### src/rtl/pkg_opengpu.sv
// -----------------------------------------------------------------------------
// pkg_opengpu
// Shared widths, forwarding-stage encoding and the issue-register entry type
// used by the SM front-end schedulers.
//   WARP_ID_WIDTH  : width of a warp identifier (sized for up to 32 warps/SM)
//   REG_ADDR_WIDTH : architectural register address width
//   fwd_stage_e    : forwarding source (EX / MEM / WB)
//   issue_entry_t  : one-entry issue register contents
//   operand_ok()   : true when an operand does not block issue
// -----------------------------------------------------------------------------
package pkg_opengpu;

    localparam int WARP_ID_WIDTH  = 5;
    localparam int REG_ADDR_WIDTH = 5;
    localparam int NUM_SRC_OPS    = 3;

    typedef enum logic [1:0] {
        FWD_EX  = 2'd0,
        FWD_MEM = 2'd1,
        FWD_WB  = 2'd2
    } fwd_stage_e;

    typedef struct packed {
        logic                               valid;
        logic [WARP_ID_WIDTH-1:0]           warp_id;
        logic [NUM_SRC_OPS-1:0][1:0]        fwd_stage;  // [0] = rs1
        logic [NUM_SRC_OPS-1:0]             fwd_en;     // [0] = rs1
    } issue_entry_t;

    // An operand is fine if it is unused, hazard-free, or can be forwarded.
    function automatic logic operand_ok(input logic uses,
                                        input logic hazard,
                                        input logic fwd_valid);
        return !uses || !hazard || fwd_valid;
    endfunction

endpackage

### src/rtl/rr_arbiter.sv
// -----------------------------------------------------------------------------
// rr_arbiter
// Parametric round-robin priority picker. Grants the first requester at or
// after ptr, wrapping modulo N. Purely combinational.
//   req         in  N      request vector
//   ptr         in  IDX_W  highest-priority index this cycle
//   grant       out N      one-hot grant (0 when no request)
//   grant_idx   out IDX_W  index of the granted requester (0 when none)
//   grant_valid out 1      any request present
// -----------------------------------------------------------------------------
module rr_arbiter #(
    parameter  int N     = 4,
    localparam int IDX_W = (N > 1) ? $clog2(N) : 1
) (
    input  logic [N-1:0]     req,
    input  logic [IDX_W-1:0] ptr,
    output logic [N-1:0]     grant,
    output logic [IDX_W-1:0] grant_idx,
    output logic             grant_valid
);

    logic [N-1:0] upper_mask;
    logic [N-1:0] req_upper;
    logic [N-1:0] pick_vec;

    // Requests at or above the pointer win over the wrapped-around ones.
    generate
        for (genvar gi = 0; gi < N; gi++) begin : g_mask
            assign upper_mask[gi] = (ptr <= IDX_W'(gi));
        end
    endgenerate

    assign req_upper   = req & upper_mask;
    assign grant_valid = |req;

    always_comb begin
        pick_vec  = (|req_upper) ? req_upper : req;
        grant_idx = '0;
        // Lowest set bit of the chosen vector; scan downward so the last
        // assignment is the lowest index.
        for (int i = N - 1; i >= 0; i--) begin
            if (pick_vec[i]) begin
                grant_idx = IDX_W'(i);
            end
        end
        grant = '0;
        if (grant_valid) begin
            grant[grant_idx] = 1'b1;
        end
    end

endmodule

### src/rtl/warp_issue_scheduler.sv
// -----------------------------------------------------------------------------
// warp_issue_scheduler
// Per-SM issue controller. Each cycle picks one eligible warp round-robin,
// presents its head operands to the hazard scoreboard, and captures the
// instruction into a one-entry issue register if it is hazard-free or fully
// forwardable. A warp that hits a hazard is backed off for one cycle.
//   clk, rst_n                 clock, asynchronous active-low reset
//   warp_active, ibuf_valid    per-warp enable / head-present
//   ibuf_rs1..3, ibuf_uses_*   per-warp head operands (flattened, warp w at
//                              [w*REG_ADDR_WIDTH +: REG_ADDR_WIDTH])
//   ibuf_pop                   one-hot head dequeue
//   sb_*  (out)                scoreboard query of the selected warp
//   sb_*  (in)                 per-operand hazard / forwarding result
//   issue_valid/ready          issue register handshake to execute
//   issue_warp_id, issue_fwd_stage ([1:0]=rs1), issue_fwd_en ([0]=rs1)
//   flush, flush_warp_id       kill scheduler state for one warp
//   stall_cycles, issue_count  wrapping performance counters
// -----------------------------------------------------------------------------
module warp_issue_scheduler
    import pkg_opengpu::*;
#(
    parameter int NUM_WARPS = 4,
    parameter int CNT_WIDTH = 32
) (
    input  logic                                clk,
    input  logic                                rst_n,
    input  logic [NUM_WARPS-1:0]                warp_active,
    input  logic [NUM_WARPS-1:0]                ibuf_valid,
    input  logic [NUM_WARPS*REG_ADDR_WIDTH-1:0] ibuf_rs1,
    input  logic [NUM_WARPS*REG_ADDR_WIDTH-1:0] ibuf_rs2,
    input  logic [NUM_WARPS*REG_ADDR_WIDTH-1:0] ibuf_rs3,
    input  logic [NUM_WARPS-1:0]                ibuf_uses_rs1,
    input  logic [NUM_WARPS-1:0]                ibuf_uses_rs2,
    input  logic [NUM_WARPS-1:0]                ibuf_uses_rs3,
    output logic [NUM_WARPS-1:0]                ibuf_pop,
    output logic                                sb_valid,
    output logic [WARP_ID_WIDTH-1:0]            sb_warp_id,
    output logic [REG_ADDR_WIDTH-1:0]           sb_rs1,
    output logic [REG_ADDR_WIDTH-1:0]           sb_rs2,
    output logic [REG_ADDR_WIDTH-1:0]           sb_rs3,
    output logic                                sb_uses_rs1,
    output logic                                sb_uses_rs2,
    output logic                                sb_uses_rs3,
    input  logic                                sb_rs1_hazard,
    input  logic                                sb_rs2_hazard,
    input  logic                                sb_rs3_hazard,
    input  logic                                sb_rs1_fwd_valid,
    input  logic                                sb_rs2_fwd_valid,
    input  logic                                sb_rs3_fwd_valid,
    input  logic [1:0]                          sb_rs1_fwd_stage,
    input  logic [1:0]                          sb_rs2_fwd_stage,
    input  logic [1:0]                          sb_rs3_fwd_stage,
    input  logic                                sb_load_use,
    output logic                                issue_valid,
    input  logic                                issue_ready,
    output logic [WARP_ID_WIDTH-1:0]            issue_warp_id,
    output logic [2*NUM_SRC_OPS-1:0]            issue_fwd_stage,
    output logic [NUM_SRC_OPS-1:0]              issue_fwd_en,
    input  logic                                flush,
    input  logic [WARP_ID_WIDTH-1:0]            flush_warp_id,
    output logic [CNT_WIDTH-1:0]                stall_cycles,
    output logic [CNT_WIDTH-1:0]                issue_count
);

    // NUM_WARPS must be a power of two (>= 2) and fit in WARP_ID_WIDTH, so
    // the pointer wraps naturally at its own width.
    localparam int IDX_W = $clog2(NUM_WARPS);

    // ------------------------------------------------------------------
    // State
    // ------------------------------------------------------------------
    issue_entry_t             issue_reg, issue_next;
    logic [IDX_W-1:0]         rr_ptr_reg, rr_ptr_next;
    logic [NUM_WARPS-1:0]     backoff_reg, backoff_next;
    logic [CNT_WIDTH-1:0]     stall_cnt_reg, stall_cnt_next;
    logic [CNT_WIDTH-1:0]     issue_cnt_reg, issue_cnt_next;

    // ------------------------------------------------------------------
    // Eligibility (registered state + warp inputs only; no sb_* feedback)
    // ------------------------------------------------------------------
    logic [NUM_WARPS-1:0]      held;
    logic [NUM_WARPS-1:0]      flush_hit;
    logic [NUM_WARPS-1:0]      eligible;
    logic [REG_ADDR_WIDTH-1:0] rs1_w [NUM_WARPS];
    logic [REG_ADDR_WIDTH-1:0] rs2_w [NUM_WARPS];
    logic [REG_ADDR_WIDTH-1:0] rs3_w [NUM_WARPS];

    generate
        for (genvar gi = 0; gi < NUM_WARPS; gi++) begin : g_warp
            // A warp whose instruction sits in the issue register must not
            // be picked again: the scoreboard has not yet seen its write.
            assign held[gi]      = issue_reg.valid &&
                                   (issue_reg.warp_id == WARP_ID_WIDTH'(gi));
            assign flush_hit[gi] = flush && (flush_warp_id == WARP_ID_WIDTH'(gi));
            assign eligible[gi]  = warp_active[gi] & ibuf_valid[gi] &
                                   ~backoff_reg[gi] & ~held[gi] & ~flush_hit[gi];
            assign rs1_w[gi]     = ibuf_rs1[gi*REG_ADDR_WIDTH +: REG_ADDR_WIDTH];
            assign rs2_w[gi]     = ibuf_rs2[gi*REG_ADDR_WIDTH +: REG_ADDR_WIDTH];
            assign rs3_w[gi]     = ibuf_rs3[gi*REG_ADDR_WIDTH +: REG_ADDR_WIDTH];
        end
    endgenerate

    logic [NUM_WARPS-1:0] grant;
    logic [IDX_W-1:0]     sel_idx;
    logic                 any_eligible;

    rr_arbiter #(
        .N (NUM_WARPS)
    ) u_rr_arbiter (
        .req         (eligible),
        .ptr         (rr_ptr_reg),
        .grant       (grant),
        .grant_idx   (sel_idx),
        .grant_valid (any_eligible)
    );

    // ------------------------------------------------------------------
    // Scoreboard query and issue decision
    // ------------------------------------------------------------------
    logic slot_free;
    logic query;
    logic issuable;
    logic stall;

    assign slot_free = !issue_reg.valid || issue_ready;
    // rst_n gating keeps the query (and therefore any pop) silent while
    // reset is held, even though state is already zero.
    assign query     = rst_n && any_eligible && slot_free;

    always_comb begin
        sb_valid    = query;
        sb_warp_id  = '0;
        sb_rs1      = '0;
        sb_rs2      = '0;
        sb_rs3      = '0;
        sb_uses_rs1 = 1'b0;
        sb_uses_rs2 = 1'b0;
        sb_uses_rs3 = 1'b0;
        if (query) begin
            sb_warp_id  = WARP_ID_WIDTH'(sel_idx);
            sb_rs1      = rs1_w[sel_idx];
            sb_rs2      = rs2_w[sel_idx];
            sb_rs3      = rs3_w[sel_idx];
            sb_uses_rs1 = ibuf_uses_rs1[sel_idx];
            sb_uses_rs2 = ibuf_uses_rs2[sel_idx];
            sb_uses_rs3 = ibuf_uses_rs3[sel_idx];
        end
    end

    assign issuable = query && !sb_load_use &&
                      operand_ok(sb_uses_rs1, sb_rs1_hazard, sb_rs1_fwd_valid) &&
                      operand_ok(sb_uses_rs2, sb_rs2_hazard, sb_rs2_fwd_valid) &&
                      operand_ok(sb_uses_rs3, sb_rs3_hazard, sb_rs3_fwd_valid);
    assign stall    = query && !issuable;
    assign ibuf_pop = issuable ? grant : '0;

    // ------------------------------------------------------------------
    // Next-state logic
    // ------------------------------------------------------------------
    always_comb begin
        issue_next     = issue_reg;
        rr_ptr_next    = rr_ptr_reg;
        backoff_next   = '0;
        stall_cnt_next = stall_cnt_reg;
        issue_cnt_next = issue_cnt_reg;

        if (issuable) begin
            // Capture may coincide with a drain of the previous entry.
            issue_next.valid        = 1'b1;
            issue_next.warp_id      = WARP_ID_WIDTH'(sel_idx);
            issue_next.fwd_stage[0] = sb_rs1_fwd_stage;
            issue_next.fwd_stage[1] = sb_rs2_fwd_stage;
            issue_next.fwd_stage[2] = sb_rs3_fwd_stage;
            issue_next.fwd_en       = {sb_rs3_hazard & sb_rs3_fwd_valid,
                                       sb_rs2_hazard & sb_rs2_fwd_valid,
                                       sb_rs1_hazard & sb_rs1_fwd_valid};
            issue_cnt_next          = issue_cnt_reg + CNT_WIDTH'(1);
        end else if (issue_reg.valid && flush &&
                     (flush_warp_id == issue_reg.warp_id)) begin
            // Flush kills the held entry whether or not execute accepts it.
            issue_next.valid = 1'b0;
        end else if (issue_reg.valid && issue_ready) begin
            issue_next.valid = 1'b0;
        end

        if (stall) begin
            backoff_next   = grant;
            stall_cnt_next = stall_cnt_reg + CNT_WIDTH'(1);
        end
        // A flushed warp never carries a backoff into the next cycle.
        backoff_next = backoff_next & ~flush_hit;

        if (query) begin
            rr_ptr_next = sel_idx + IDX_W'(1);
        end
    end

    // ------------------------------------------------------------------
    // State registers
    // ------------------------------------------------------------------
    always_ff @(posedge clk or negedge rst_n) begin
        if (!rst_n) begin
            issue_reg     <= '0;
            rr_ptr_reg    <= '0;
            backoff_reg   <= '0;
            stall_cnt_reg <= '0;
            issue_cnt_reg <= '0;
        end else begin
            issue_reg     <= issue_next;
            rr_ptr_reg    <= rr_ptr_next;
            backoff_reg   <= backoff_next;
            stall_cnt_reg <= stall_cnt_next;
            issue_cnt_reg <= issue_cnt_next;
        end
    end

    assign issue_valid     = issue_reg.valid;
    assign issue_warp_id   = issue_reg.warp_id;
    assign issue_fwd_stage = issue_reg.fwd_stage;
    assign issue_fwd_en    = issue_reg.fwd_en;
    assign stall_cycles    = stall_cnt_reg;
    assign issue_count     = issue_cnt_reg;

endmodule

### config.mk
export PLATFORM = ihp-sg13g2
export DESIGN_NAME = warp_issue_scheduler
export DESIGN_NICKNAME = d
export VERILOG_FILES = /design/src/rtl/pkg_opengpu.sv /design/src/rtl/rr_arbiter.sv /design/src/rtl/warp_issue_scheduler.sv
export SDC_FILE = /design/constraint.sdc
export NUM_CORES = 1
export LEC_CHECK = 0
export BUFFER_PORTS_ARGS = -buffer_cell sg13g2_buf_4
export CORE_AREA = 24 24 159 162
export CTS_CLUSTER_SIZE = 6
export DETAILED_ROUTE_END_ITERATION = 10
export DIE_AREA = 0 0 183 186
export PLACE_DENSITY = 0.8
export SLEW_MARGIN = 30
export SYNTH_ARGS = -nofsm -noshare
export SYNTH_HDL_FRONTEND = slang
export SYNTH_SLANG_ARGS = --single-unit
### constraint.sdc
create_clock -name clk -period 4.61 [get_ports clk]
set_input_delay 0.461 -clock clk [delete_from_list [all_inputs] [get_ports clk]]
set_output_delay 0.461 -clock clk [all_outputs]
set_load 0.02 [all_outputs]
Word level (Yosys, flattened, before mapping)
Cells that the tools add are included.
{"block": "totals", "latch_bits": 0, "mem_bits_rw": 0, "memories": 0, "regBits": 82, "output_inout_bits": 107, "elab_cells": 136, "in_bits": 102, "mem_bits_ro": 0}
{"block": "classes", "n_eq_ne": 7, "muxes": 35, "mul": 0, "div_mod_pow": 0, "magnitude_cmp": 6, "addsub": 3, "n_bitwise": 35, "shifts": 0, "n_reduce_logical": 40}
{"operator": "adder 32 x 1 -> 32 bit, second input constant", "count": 2}
{"operator": "two-way mux 5 bit", "count": 9}
{"operator": "binary-select mux 5 bit (select 2 bit)", "count": 3}
{"operator": "AND 1 bit", "count": 19}
{"operator": "logical AND 1 bit", "count": 19}
{"operator": "two-way mux 4 bit", "count": 4}
{"operator": "inverter 1 bit", "count": 12}
{"operator": "== test 5 x 2 -> 1 bit, second input constant", "count": 2}
{"operator": "logical NOT 5 bit", "count": 2}
{"operator": "two-way mux 1 bit", "count": 10}
{"operator": "two-way mux 2 bit", "count": 5}
{"operator": "logical NOT 1 bit", "count": 9}
{"operator": "AND 4 bit", "count": 2}
{"operator": "OR reduction 4 bit", "count": 2}
{"operator": "logical OR 1 bit", "count": 7}
{"operator": "binary-select mux 1 bit (select 2 bit)", "count": 3}
{"operator": "== test 5 x 1 -> 1 bit, second input constant", "count": 1}
{"operator": "== test 5 x 2 -> 1 bit", "count": 1}
{"operator": "== test 2 bit, second input constant", "count": 2}
{"operator": "less-or-equal comparator 2 x 1 -> 1 bit, second input constant", "count": 2}
{"operator": "inverter 4 bit", "count": 1}
{"operator": "greater-or-equal comparator 3 bit, second input constant", "count": 1}
{"operator": "less-than comparator 2 x 3 -> 1 bit, second input constant", "count": 1}
{"operator": "inverter 2 -> 3 bit", "count": 1}
{"operator": "other kinds (6)", "count": 6}

Logic depth before layout (Yosys ltp)
Gate-level depths: netlist of the first run.
{"block": "depth", "word_depth": 25, "ltp_mapped": 17, "ltp_nobuf": 12}

Cells and area by module
From an unflattened synthesis of the first run, not the netlist that was laid out.
{"block": "hier_totals", "hier_cells": 500, "hier_area_um2": 8974.0}
{"mod": "warp_issue_scheduler", "seq_area_each_um2": 4017.1, "cells_per_inst": 468, "area_per_inst_um2": 8634.7, "instances": 1}
{"mod": "rr_arbiter", "seq_area_each_um2": 0.0, "cells_per_inst": 32, "area_per_inst_um2": 339.3, "instances": 1}

Worst setup path before layout of the first run
OpenSTA, ideal clock, no wires.
{"block": "synth_timing", "path_kind": "input port to output port", "from": "input flush_warp_id[4]", "to": "output ibuf_pop[0]", "slack_ns": 1.926, "arrival_ns": 2.223, "path_stages": 15, "cell_sequence": "or2_1 buf_4 nor3_2 a21o_1 a221oi_1 nor4_2 buf_8 mux2_2 nand4_1 nand3_1 buf_8 or2_1 buf_2 buf_2 nor2_1"}
{"block": "synth_between", "elab_chain_len": 21, "elab_cells_between_ends": 55}
{"item": "from (decl)", "line": "warp_issue_scheduler.sv:60", "rtl": "input logic [WARP_ID_WIDTH-1:0] flush_warp_id,"}
{"item": "== test 5 x 1 -> 1 bit, or another cell as far along", "line": "warp_issue_scheduler.sv:94", "rtl": "assign flush_hit[gi] = flush && (flush_warp_id == WARP_ID_WIDTH'(gi));"}
{"item": "logical AND 1 bit", "line": "warp_issue_scheduler.sv:94"}
{"item": "inverter 1 bit", "line": "warp_issue_scheduler.sv:96", "rtl": "~backoff_reg[gi] & ~held[gi] & ~flush_hit[gi];"}
{"item": "AND 1 bit", "line": "warp_issue_scheduler.sv:96"}
{"item": "AND 4 bit", "line": "rr_arbiter.sv:33", "rtl": "assign req_upper = req & upper_mask;"}
{"item": "OR reduction 4 bit", "line": "rr_arbiter.sv:37", "rtl": "pick_vec = (|req_upper) ? req_upper : req;"}
{"item": "two-way mux 4 bit", "line": "rr_arbiter.sv:37"}
{"item": "two-way mux 2 bit (4 in a row)", "line": "rr_arbiter.sv:42", "rtl": "if (pick_vec[i]) begin"}
{"item": "binary-select mux 1 bit (select 2 bit)", "line": "warp_issue_scheduler.sv:144", "rtl": "sb_uses_rs1 = ibuf_uses_rs1[sel_idx];"}
{"item": "two-way mux 1 bit (implied by the code)", "line": "warp_issue_scheduler.sv:144"}
{"item": "two-way mux 1 bit", "line": "warp_issue_scheduler.sv:139", "rtl": "if (query) begin"}
{"item": "logical NOT 1 bit", "line": "pkg_opengpu.sv:34", "rtl": "return !uses || !hazard || fwd_valid;"}
{"item": "logical OR 1 bit (2 in a row)", "line": "pkg_opengpu.sv:34"}
{"item": "logical AND 1 bit", "line": "warp_issue_scheduler.sv:150", "rtl": "assign issuable = query && !sb_load_use &&"}
{"item": "logical AND 1 bit", "line": "warp_issue_scheduler.sv:151", "rtl": "operand_ok(sb_uses_rs1, sb_rs1_hazard, sb_rs1_fwd_valid) &&"}
{"item": "logical AND 1 bit", "line": "warp_issue_scheduler.sv:152", "rtl": "operand_ok(sb_uses_rs2, sb_rs2_hazard, sb_rs2_fwd_valid) &&"}
{"item": "two-way mux 4 bit (*)", "line": "warp_issue_scheduler.sv:155", "rtl": "assign ibuf_pop = issuable ? grant : '0;"}
{"item": "to (decl)", "line": "warp_issue_scheduler.sv:35", "rtl": "output logic [NUM_WARPS-1:0] ibuf_pop,"}
Every way passes the cells marked *; elsewhere a longest branch is shown, timed or not. The select of a mux whose other input is x is not followed.

Worst setup path in the final report of the first run
{"block": "layout_timing", "from": "register issue_reg (netlist bit issue_warp_id[1])", "to": "output ibuf_pop[0]"}
{"block": "layout_between", "elab_chain_len": 22, "elab_cells_between_ends": 59}
{"item": "from (decl)", "line": "warp_issue_scheduler.sv:72", "rtl": "issue_entry_t issue_reg, issue_next;"}
{"item": "from (signal assigned)", "line": "warp_issue_scheduler.sv:209", "rtl": "issue_reg <= issue_next;"}
{"item": "logical NOT 5 bit, or another cell as far along", "line": "warp_issue_scheduler.sv:93", "rtl": "(issue_reg.warp_id == WARP_ID_WIDTH'(gi));"}
{"item": "logical AND 1 bit", "line": "warp_issue_scheduler.sv:92", "rtl": "assign held[gi] = issue_reg.valid &&"}
{"item": "inverter 1 bit", "line": "warp_issue_scheduler.sv:96"}
{"item": "AND 1 bit (2 in a row)", "line": "warp_issue_scheduler.sv:96"}
{"item": "AND 4 bit", "line": "rr_arbiter.sv:33"}
{"item": "OR reduction 4 bit", "line": "rr_arbiter.sv:37"}
{"item": "two-way mux 4 bit", "line": "rr_arbiter.sv:37"}
{"item": "two-way mux 2 bit (4 in a row)", "line": "rr_arbiter.sv:42"}
{"item": "binary-select mux 1 bit (select 2 bit)", "line": "warp_issue_scheduler.sv:144"}
{"item": "two-way mux 1 bit (implied by the code)", "line": "warp_issue_scheduler.sv:144"}
{"item": "two-way mux 1 bit", "line": "warp_issue_scheduler.sv:139"}
{"item": "logical NOT 1 bit", "line": "pkg_opengpu.sv:34"}
{"item": "logical OR 1 bit (2 in a row)", "line": "pkg_opengpu.sv:34"}
{"item": "logical AND 1 bit", "line": "warp_issue_scheduler.sv:150"}
{"item": "logical AND 1 bit", "line": "warp_issue_scheduler.sv:151"}
{"item": "logical AND 1 bit", "line": "warp_issue_scheduler.sv:152"}
{"item": "two-way mux 4 bit (*)", "line": "warp_issue_scheduler.sv:155"}
Marks and branches as above.

==> impl_metrics.csv, run 1 <==
group,metric,value,unit
critical_path,critPathMaxFanout,8,
sta,rsz0062_at_grt,"false",
floorplan,die_area,34000,sq um
layout,nNetsFinal,856,
global_route,grt_pass1_vias,4744,
yosys,ys_ff_latch,82,
pwr,p_switching,0.507,mW
yosys,yosys.area_share.simple,22.8,%
sta,max_slew_margin,84.9,%
cts,cts-resized-gates,0,
floorplan,core,17800,sq um
placed_design,gp_congestion,0.624,
sta,setup_viol,0,
global_route,grt_max_degree,17,
floorplan,num_rows,35,
drt,drt_iter0_markers,316,
placed_design,place_ws,1160,ps
critical_path,required,4150,ps
placed_design,port_buffers,202,
yosys,synth_comb_area_leader,"simple AND/OR/NAND/NOR gates",
yosys,synth-xor-area-share,10.7,%
critical_path,path_class,"register to primary output",
floorplan,fp.dieH,186,um
global_route,grt_pass1_wl,34.5,mm
cts,clock_latency,330,ps
critical_path,crit_path_end_kind,"primary output",
critical_path,r2r_setup_slack,1410,ps
drt,via_count,4506,
sta,slew_viol_final,0,
drt,dr.pass1.iters,4,
hold_path,holdPathEnd,"issue_count[31]$_DFFE_PN0P_",
pwr,swShare,23.9,%
hold_path,min_path_cells,1,
drt,metal3WireLength,11.4,mm
sta,period_minus_slack,3460,ps
cts,hold_buffers,0,
drt,avgRoutedWirePerCell,29.6,um
floorplan,start_util,50.0,%
global_route,grt_antenna_before_repair,0,
cts,cts_inserted_buffers,17,
yosys,synth-warning-count,1,
yosys,ys_seq_area_share,45.0,%
drt,drcViolationCount,0,
sta,worst_pin_slew,377,ps
floorplan,n_tap_cell,0,
floorplan,ios,209,
critical_path,reg2reg_depth,16,
global_route,grt_overflow_total,0,
pwr,p_leak,457,nW
sta,setup_slack,1150,ps
critical_path,r2r_start,"issue_warp_id[1]$_DFFE_PN0P_",
global_route,track_usage,9.07,%
critical_path,worstPathArrival,3000,ps
layout,drive_gt1_share,30.4,%
yosys,syn_inst,528,
sta,fin_crit_sh,75.1,%
yosys,ys_top_cells_by_area,"dfrbpq_1, xnor2_1, mux2_1",
cts,postCtsSetupBuffers,0,
yosys,yosysUniqueCellTypes,35,
layout,antenna_cells,0,
drt,vias_per_cell,5.88,
cts,clkTransAtPathRegs,30,ps
pwr,fin_total_pwr,2.13,mW
sta,tns,0,ps
pwr,peakVddDrop,1520,uV
drt,drt-metal2-wl,10.7,mm
layout,synthToLayoutAreaGrowth,36.4,%
sta,hold_viol,0,
drt,metal4WireLength,513,um
pwr,p_per_area,175,nW/um^2
critical_path,slowest_delay,340,ps
placed_design,detailed_place_hpwl,19.1,mm
yosys,synth-compound-area-share,8.67,%
job,cap_violations,0,
critical_path,crit_path_frequent_cell,"buf_1",
yosys,yosysTopAreaCell,"dfrbpq_1",
cts,clock_path_buffers,2,
drt,ant_nets,0,
critical_path,r2r_end,"stall_cycles[27]$_DFFE_PN0P_",
sta,fmax,289,MHz
hold_path,min_from,"issue_count[31]$_DFFE_PN0P_",
drt,routed_wl,22.7,mm
yosys,netlist_area,8920,sq um
yosys,synth_top_area_share,45.0,%
cts,cts.sinks,82,
pwr,clkPwrFrac,21.6,%
outcome,status,"complete, but fails checks",
sta,skew,2.35,ps
pwr,p_int,1.62,mW
cts,htree_levels,4,
critical_path,start_kind,"register",
pwr,p_seq_share,54.4,%
pwr,comb_power_share,24.1,%
hold_path,hp-class,"register to register",
yosys,muxShareOfSynthArea,5.31,%
critical_path,crit_chain,"nor2b_1 -> a21o_1 -> buf_1 -> mux2_1 -> a21o_1 -> nor4_2 -> buf_1 -> mux2_2 -> nand4_1 -> nand3_1 -> or2_1 -> buf_1 -> nor2_1 -> buf_4",
outcome,violations,"max-fanout violations",
sta,drv_fanout,1,
cts,clockRootBuffer,"buf_4",
critical_path,worst_path_max_delay_cell,"nor4_2",
floorplan,fp.dieW,183,um
yosys,syn_area_per_cell,16.9,sq um
cts,tritoncts,"built",
[power by group through the flow]
stage	Sequential, mW	Clock [mW]	Combinational [mW]
2_1_floorplan	1.20	0	0.231
3_3_place_gp	1.16	0	0.505
3_5_place_dp	1.17	0	0.513
4_1_cts	1.16	0.467	0.515
5_1_grt	1.17	0.497	0.553
6_report	1.16	0.458	0.512
[critical path: cells and delay by family (launching register included)]
family	cells	cell delay, ps
AO/OA/AOI/OAI	2	260
AND/OR/NAND/NOR	6	1080
multiplexers	2	380
buffers and inverters	4	700
flip-flops	1	240
[metrics by stage]
stage / instances / cell area [sq um] / hold slack, ps / util [%]
after floorplan: 533 / 8960 / 320 / -
after global placement: 735 / 11700 / 277 / 65.6
after detailed placement: 735 / 11700 / 278 / 65.6
after CTS: 766 / 12200 / 288 / 68.2
after global routing: 766 / 12200 / 294 / 68.2
final: 766 / 12200 / 282 / 68.2
[metal layers]
| metal | share of wire, % | up-vias | GRT usage (%) |
|---|---|---|---|
| Metal4 | 2.3 | 2 | 0.0936 |
| Metal2 | 47 | 2068 | 20.7 |
| Metal5 | 0.022 | - | 0 |
| Metal3 | 50 | 103 | 15.9 |
| Metal1 | - | 2333 | - |
[kinds of logic after synthesis]
family	count (synthesis)
AND/OR/NAND/NOR	208
AO/OA/AOI/OAI	74
other	1
multiplexers	26
buffers and inverters	71
flip-flops	82
XOR/XNOR	66
[synth_stat cells (all sizes together)]
library cell  instances
nor4                  9
or4                   1
buf                  47
a221oi                6
or3                   1
nand3b                6
nor2                 23
and3                  6
mux2                 26
inv                  24
xor2                 18
nand4                24
and4                  9
a21o                  8
xnor2                48
tielo                 1
nor2b                 5
a22oi                23
dfrbpq               82
a21oi                22
nand3                15
nor3                 22
and2                 24
o21ai                15
nand2                50
or2                   2
nand2b               11
[worst max path at each step]
stage | to | cells past startpoint | start
global placement | issue_count[22]$_DFFE_PN0P_ | 16 | warp_active[1]
detailed placement | issue_count[22]$_DFFE_PN0P_ | 16 | warp_active[1]
CTS | ibuf_pop[0] | 14 | issue_warp_id[1]$_DFFE_PN0P_
floorplan | ibuf_pop[0] | 15 | flush_warp_id[4]
finish | ibuf_pop[0] | 14 | issue_warp_id[1]$_DFFE_PN0P_
global route | ibuf_pop[0] | 14 | issue_warp_id[1]$_DFFE_PN0P_
[placed cells by master (no fill, tap or decap), types with 2 or more instances in the layout]
master,n
tielo,6
and3_1,6
buf_1,47
o21ai_1,15
nand3b_1,6
nand4_1,24
xnor2_1,48
nand2b_1,9
nor3_1,20
nor2b_1,5
dfrbpq_1,82
nor2_1,22
nand2_1,50
a21oi_1,22
nand3_1,15
buf_4,203
nor3_2,2
or2_1,2
and2_1,24
and4_1,9
nor4_2,8
a221oi_1,6
inv_1,38
buf_8,16
a22oi_1,23
xor2_1,18
a21o_1,8
mux2_1,25
nand2b_2,2
[area by class of cell]
type,count,area [sq um]
clock buffers,17,392
fillers,841,5670
inverters,24,131
tie cells,6,43.5
multi-input cells,374,4240
clock inverters,14,76.2
repair buffers,249,3270
flip-flops and latches,82,4020
(Power assumes the default switching activity.)
==> run 2: changes to the inputs <==
==> constraint.sdc (replaced) <==
create_clock -name clk -period 3.3 [get_ports clk]
set_input_delay 0.33 -clock clk [delete_from_list [all_inputs] [get_ports clk]]
set_output_delay 0.33 -clock clk [all_outputs]
set_load 0.02 [all_outputs]
==> run 2 against run 1 <==
Effect of this change:
- the flow still finishes with violations (max-fanout violations)
- total power is 41% higher
- highest routed layer is now Metal4
- sequential cell count unchanged
- clock power is 41% higher
- sequential share of layout area shrank 0.10 points
- setup slack got worse by 830 ps
- count of clock-buffer cells in the layout did not move
- hold slack worse by 110 ps
- sequential power rose by 39%
==> impl_metrics.csv, run 2 (synthesis results as in run 1) <==
group,metric,value,unit
pwr,peakVddDrop,3640,uV
floorplan,num_rows,35,
cts,clock_path_buffers,2,
floorplan,ios,209,
drt,vias_per_cell,5.90,
floorplan,die_area,34000,sq um
global_route,grt_pass1_wl,35.6,mm
critical_path,worstPathArrival,2650,ps
drt,avgRoutedWirePerCell,30.7,um
layout,nNetsFinal,860,
critical_path,crit_path_frequent_cell,"buf_1",
sta,max_slew_margin,87.2,%
placed_design,detailed_place_hpwl,19.9,mm
layout,drive_gt1_share,30.5,%
global_route,grt_overflow_total,0,
critical_path,path_class,"register to primary output",
global_route,grt_pass1_vias,4837,
critical_path,crit_path_end_kind,"primary output",
outcome,violations,"max-fanout violations",
layout,layout_commonest_cell,"buf_4",
pwr,p_per_area,245,nW/um^2
layout,antenna_cells,0,
drt,drt_iter0_markers,447,
critical_path,crit_chain,"nor2b_1 -> a21o_1 -> buf_1 -> a21o_1 -> a221oi_1 -> nor4_2 -> buf_1 -> buf_1 -> buf_1 -> mux2_1 -> nand2_1 -> a21oi_1 -> buf_4",
outcome,status,"complete, but fails checks",
drt,drcViolationCount,0,
floorplan,core,17800,sq um
critical_path,path_delay_family,"buffers and inverters",
layout,fin_util,68.4,%
sta,tns,0,ps
drt,ant_nets,0,
layout,regArea,4020,sq um
critical_path,worst_path_max_delay_cell,"nor4_2",
cts,htree_levels,4,
global_route,grt_max_degree,17,
cts,hold_buffers,0,
cts,cts_inserted_buffers,17,
floorplan,fp.dieW,183,um
cts,clkTransAtPathRegs,30,ps
floorplan,fp.dieH,186,um
critical_path,start_kind,"register",
layout,final.fill_count,852,
pwr,p_leak,453,nW
sta,skew,7.34,ps
sta,drv_fanout,1,
sta,fmax,336,MHz
global_route,track_usage,9.31,%
layout,layout_common_cells,"buf_4, dfrbpq_1, nand2_1, buf_1, xnor2_1",
hold_path,hp-class,"input pin to register",
sta,hold_viol,0,
sta,period_minus_slack,2980,ps
sta,worst_pin_slew,321,ps
placed_design,port_buffers,202,
cts,tritoncts,"built",
global_route,grt_antenna_before_repair,0,
cts,cts.sinks,82,
sta,rsz0062_at_grt,"false",
critical_path,required,2970,ps
critical_path,slowest_delay,300,ps
job,cap_violations,0,
floorplan,n_tap_cell,0,
placed_design,gp_congestion,0.618,
critical_path,path_buf_inv,5,
critical_path,critPathMaxFanout,8,
drt,dr.pass1.iters,4,
sta,fin_crit_sh,90.2,%
drt,routed_wl,23.6,mm
sta,slew_viol_final,0,
drt,via_count,4542,
cts,clock_latency,330,ps
layout,synthToLayoutAreaGrowth,36.8,%
layout,multiInputGateArea,4240,sq um
floorplan,start_util,50.0,%
sta,setup_viol,0,
cts,clockRootBuffer,"buf_4",
-- run 2: final timing paths --
| kind | startpoint | endpoint | slack [ps] | cells after the start |
|---|---|---|---|---|
| min in group asynchronous | rst_n | issue_count[22]$_DFFE_PN0P_ | 220 | 1 |
| max in group asynchronous | rst_n | issue_count[8]$_DFFE_PN0P_ | 2170 | 5 |
| max | issue_valid$_DFFE_PN0P_ | sb_rs1[2] | 320 | 13 |
| min reg2reg | stall_cycles[8]$_DFFE_PN0P_ | stall_cycles[8]$_DFFE_PN0P_ | 290 | 1 |
| min | sb_rs1_hazard | issue_fwd_en[0]$_DFFE_PN0P_ | 180 | 3 |
| max reg2reg | issue_valid$_DFFE_PN0P_ | stall_cycles[3]$_DFFE_PN0P_ | 510 | 18 |
-- run 2: cell type report --
type,instances,share of cell area [%]
multi-input combinational,374,34.7
sequential,82,32.9
timing repair buffer,253,27.1
clock inverter,14,0.624
clock buffer,17,3.21
inverter,24,1.07
tie,6,0.357
-- run 2: power breakdown --
group	total [mW]	internal [mW]	switching [mW]
clock network	0.648	0.378	0.270
logic	0.724	0.361	0.363
registers	1.61	1.52	0.0923
total	2.99	2.26	0.725
-- run 2: metrics by stage --
step	instance area, sq um	std cells	setup slack [ps]	total power [mW]	hold WS (ps)
2_1_floorplan	8960	533	878	1.99	320
3_3_place_gp	11700	736	435	2.33	276
3_5_place_dp	11700	736	268	2.35	283
4_1_cts	12200	767	219	3.00	163
5_1_grt	12200	770	51.4	3.11	154
6_report	12200	770	322	2.99	176
-- run 2: layer usage --
metal / routed length [um] / share of wire [%] / track usage [%]
Metal5: 0 / 0 / 0
Metal2: 11500 / 49 / 22.0
Metal4: 605 / 2.6 / 0.241
Metal3: 11500 / 49 / 15.7
-- run 2: worst register-to-register path: cells and delay by family, from the launching register on --
kind / cells / stage delay (ps)
AOI/OAI and AO/OA: 4 / 450
xor gates and xnor gates: 1 / 150
buffers and inverters: 7 / 910
DFF: 1 / 220
muxes: 1 / 130
and+or+nand+nor: 5 / 810
-- run 2: what timing repair did --
item,CTS,global route
resized for setup,0,0
endpoints found under the hold margin,0,0
setup buffers,0,3
endpoints found under the setup margin,0,2
==> run 3: changes to the inputs <==
--- a/config.mk
+++ b/config.mk
@@ -6,11 +6,13 @@
 export NUM_CORES = 1
 export LEC_CHECK = 0
 export BUFFER_PORTS_ARGS = -buffer_cell sg13g2_buf_4
-export CORE_AREA = 24 24 159 162
+export CAP_MARGIN = 20
+export CORE_AREA = 24 24 135 192
 export CTS_CLUSTER_SIZE = 6
 export DETAILED_ROUTE_END_ITERATION = 10
-export DIE_AREA = 0 0 183 186
-export PLACE_DENSITY = 0.8
+export DIE_AREA = 0 0 159 216
+export PLACE_DENSITY = 0.79
+export SKIP_CTS_REPAIR_TIMING = 1
 export SLEW_MARGIN = 30
 export SYNTH_ARGS = -nofsm -noshare
 export SYNTH_HDL_FRONTEND = slang
==> run 3 against run 2 <==
Effect of this change:
- the flow still finishes with violations (max-fanout violations)
- utilization grew 1.2 points
- total power grew 13%
- combinational power shrank 0.8%
- maximum frequency grew 2.4%
- sequential share of layout area shrank 0.89 points
==> impl_metrics.csv, run 3 (synthesis results as in run 1) <==
group,metric,value,unit
pwr,p_per_area,270,nW/um^2
cts,tritoncts,"built",
sta,fmax,344,MHz
cts,clkTransAtPathRegs,30,ps
floorplan,start_util,49.5,%
critical_path,worst_path_max_delay_cell,"dfrbpq_1",
critical_path,path_delay_family,"simple AND/OR/NAND/NOR gates",
pwr,p_seq_share,47.8,%
drt,drcViolationCount,0,
outcome,status,"complete, but fails checks",
layout,regArea,4020,sq um
critical_path,r2r_start,"issue_warp_id[0]$_DFFE_PN0P_",
sta,max_slew_margin,83.2,%
critical_path,start_kind,"register",
layout,final.fill_count,818,
drt,vias_per_cell,5.92,
outcome,violations,"max-fanout violations",
pwr,p_int,2.62,mW
pwr,fin_total_pwr,3.39,mW
critical_path,required,2970,ps
critical_path,slowest_delay,260,ps
layout,drive_gt1_share,30.6,%
drt,via_count,4550,
critical_path,crit_path_end_kind,"primary output",
layout,layout_commonest_cell,"buf_4",
hold_path,hp-class,"input pin to register",
floorplan,n_tap_cell,0,
sta,period_minus_slack,2910,ps
pwr,clkPwrFrac,31.1,%
sta,slew_viol_final,0,
global_route,grt_pass1_vias,4610,
drt,avgRoutedWirePerCell,30.0,um
floorplan,fp.dieH,216,um
cts,cts.sinks,82,
drt,ant_nets,0,
drt,metal3WireLength,11.4,mm
drt,routed_wl,23.0,mm
hold_path,min_from,"sb_rs3_hazard",
global_route,grt_pass1_wl,34.3,mm
sta,rsz0062_at_grt,"false",
drt,metal4WireLength,712,um
critical_path,critPathMaxFanout,7,
layout,multiInputGateArea,4240,sq um
cts,htree_levels,4,
global_route,grt_overflow_total,0,
drt,drt_iter0_markers,267,
pwr,swShare,22.6,%
critical_path,path_buf_inv,3,
critical_path,crit_chain,"nand3b_1 -> nand4_1 -> buf_1 -> o21ai_1 -> nand2_1 -> a21o_1 -> inv_1 -> nand2b_1 -> a221oi_1 -> nand3_1 -> or2_1 -> nor2_1 -> buf_4",
drt,dr.pass1.iters,4,
cts,clock_path_buffers,2,
cts,clock_latency,300,ps
critical_path,worstPathArrival,2580,ps
placed_design,detailed_place_hpwl,19.4,mm
placed_design,port_buffers,202,
pwr,p_switching,0.766,mW
layout,layout_common_cells,"buf_4, dfrbpq_1, nand2_1, xnor2_1, buf_1",
sta,setup_viol,0,
global_route,grt_antenna_before_repair,0,
floorplan,die_area,34300,sq um
drt,drt-metal2-wl,10.9,mm
critical_path,startpoint,"issue_warp_id[0]$_DFFE_PN0P_",
floorplan,fp.dieW,159,um
critical_path,path_class,"register to primary output",
layout,antenna_cells,0,
sta,fin_crit_sh,88.1,%
job,cap_violations,0,
cts,cts_inserted_buffers,17,
layout,synthToLayoutAreaGrowth,40.6,%
pwr,p_leak,456,nW
floorplan,num_rows,43,
placed_design,gp_congestion,0.645,
floorplan,ios,209,
layout,nNetsFinal,858,
sta,skew,10.5,ps
global_route,track_usage,8.84,%
sta,drv_fanout,1,
pwr,peakVddDrop,10000,uV
sta,worst_pin_slew,421,ps
sta,holdWs,213,ps
sta,hold_viol,0,
floorplan,core,18000,sq um
cts,clockRootBuffer,"buf_8",
pwr,comb_power_share,21.2,%
global_route,grt_max_degree,17,
sta,tns,0,ps
==> run 3: per-layer routing <==
| metal | share of wire, % | vias to the layer above | global-route usage [%] |
|---|---|---|---|
| Metal5 | 0 | - | 0 |
| Metal1 | - | 2353 | - |
| Metal2 | 47 | 2049 | 20.7 |
| Metal3 | 50 | 148 | 15.2 |
| Metal4 | 3.1 | 0 | 0 |
==> run 3: worst paths after layout <==
| check | slack [ps] | endpoint | cells past startpoint |
|---|---|---|---|
| max | 390 | ibuf_pop[0] | 13 |
| min | 210 | issue_fwd_en[2]$_DFFE_PN0P_ | 3 |
| max reg2reg | 440 | issue_count[11]$_DFFE_PN0P_ | 14 |
| min reg2reg | 280 | issue_count[31]$_DFFE_PN0P_ | 1 |
| max in group asynchronous | 2050 | stall_cycles[16]$_DFFE_PN0P_ | 5 |
| min in group asynchronous | 440 | issue_count[3]$_DFFE_PN0P_ | 2 |
==> run 3: final cells by class <==
cell class	instances	area share, %
multi-input cells	374	33.8
flip-flops and latches	82	32.0
repair buffers	251	26.2
clock buffers	17	5.97
inverters	24	1.04
clock inverters	14	0.607
tie cells	6	0.347
==> run 3: power groups by stage <==
stage	sequential [mW]	combinational, mW	clock, mW
floorplan	1.67	0.323	0
global placement	1.62	0.708	0
detailed placement	1.63	0.723	0
CTS	1.62	0.723	1.07
global route	1.63	0.771	1.10
finish	1.62	0.718	1.05
==> run 3: worst reg2reg max path: stages (launching register included) <==
cell      delay, ps
dfrbpq_1        260
nand3b_1        110
nand4_1         260
buf_1           180
o21ai_1         150
nand2_1         100
a21o_1          190
inv_1           110
nand2b_1         70
a221oi_1         90
nand3_1         250
nor4_2          420
buf_1           260
nand4_1         170
xnor2_1         120
==> run 3: stage by stage <==
step / cell area, sq um / setup slack, ps / cells / utilization (%)
after global routing: 12500 / 126 / 768 / 69.6
after floorplan: 8960 / 878 / 533 / -
after detailed placement: 11700 / 355 / 737 / 65.0
after CTS: 12500 / 408 / 768 / 69.6
after global placement: 11700 / 453 / 737 / 65.0
final: 12500 / 392 / 768 / 69.6
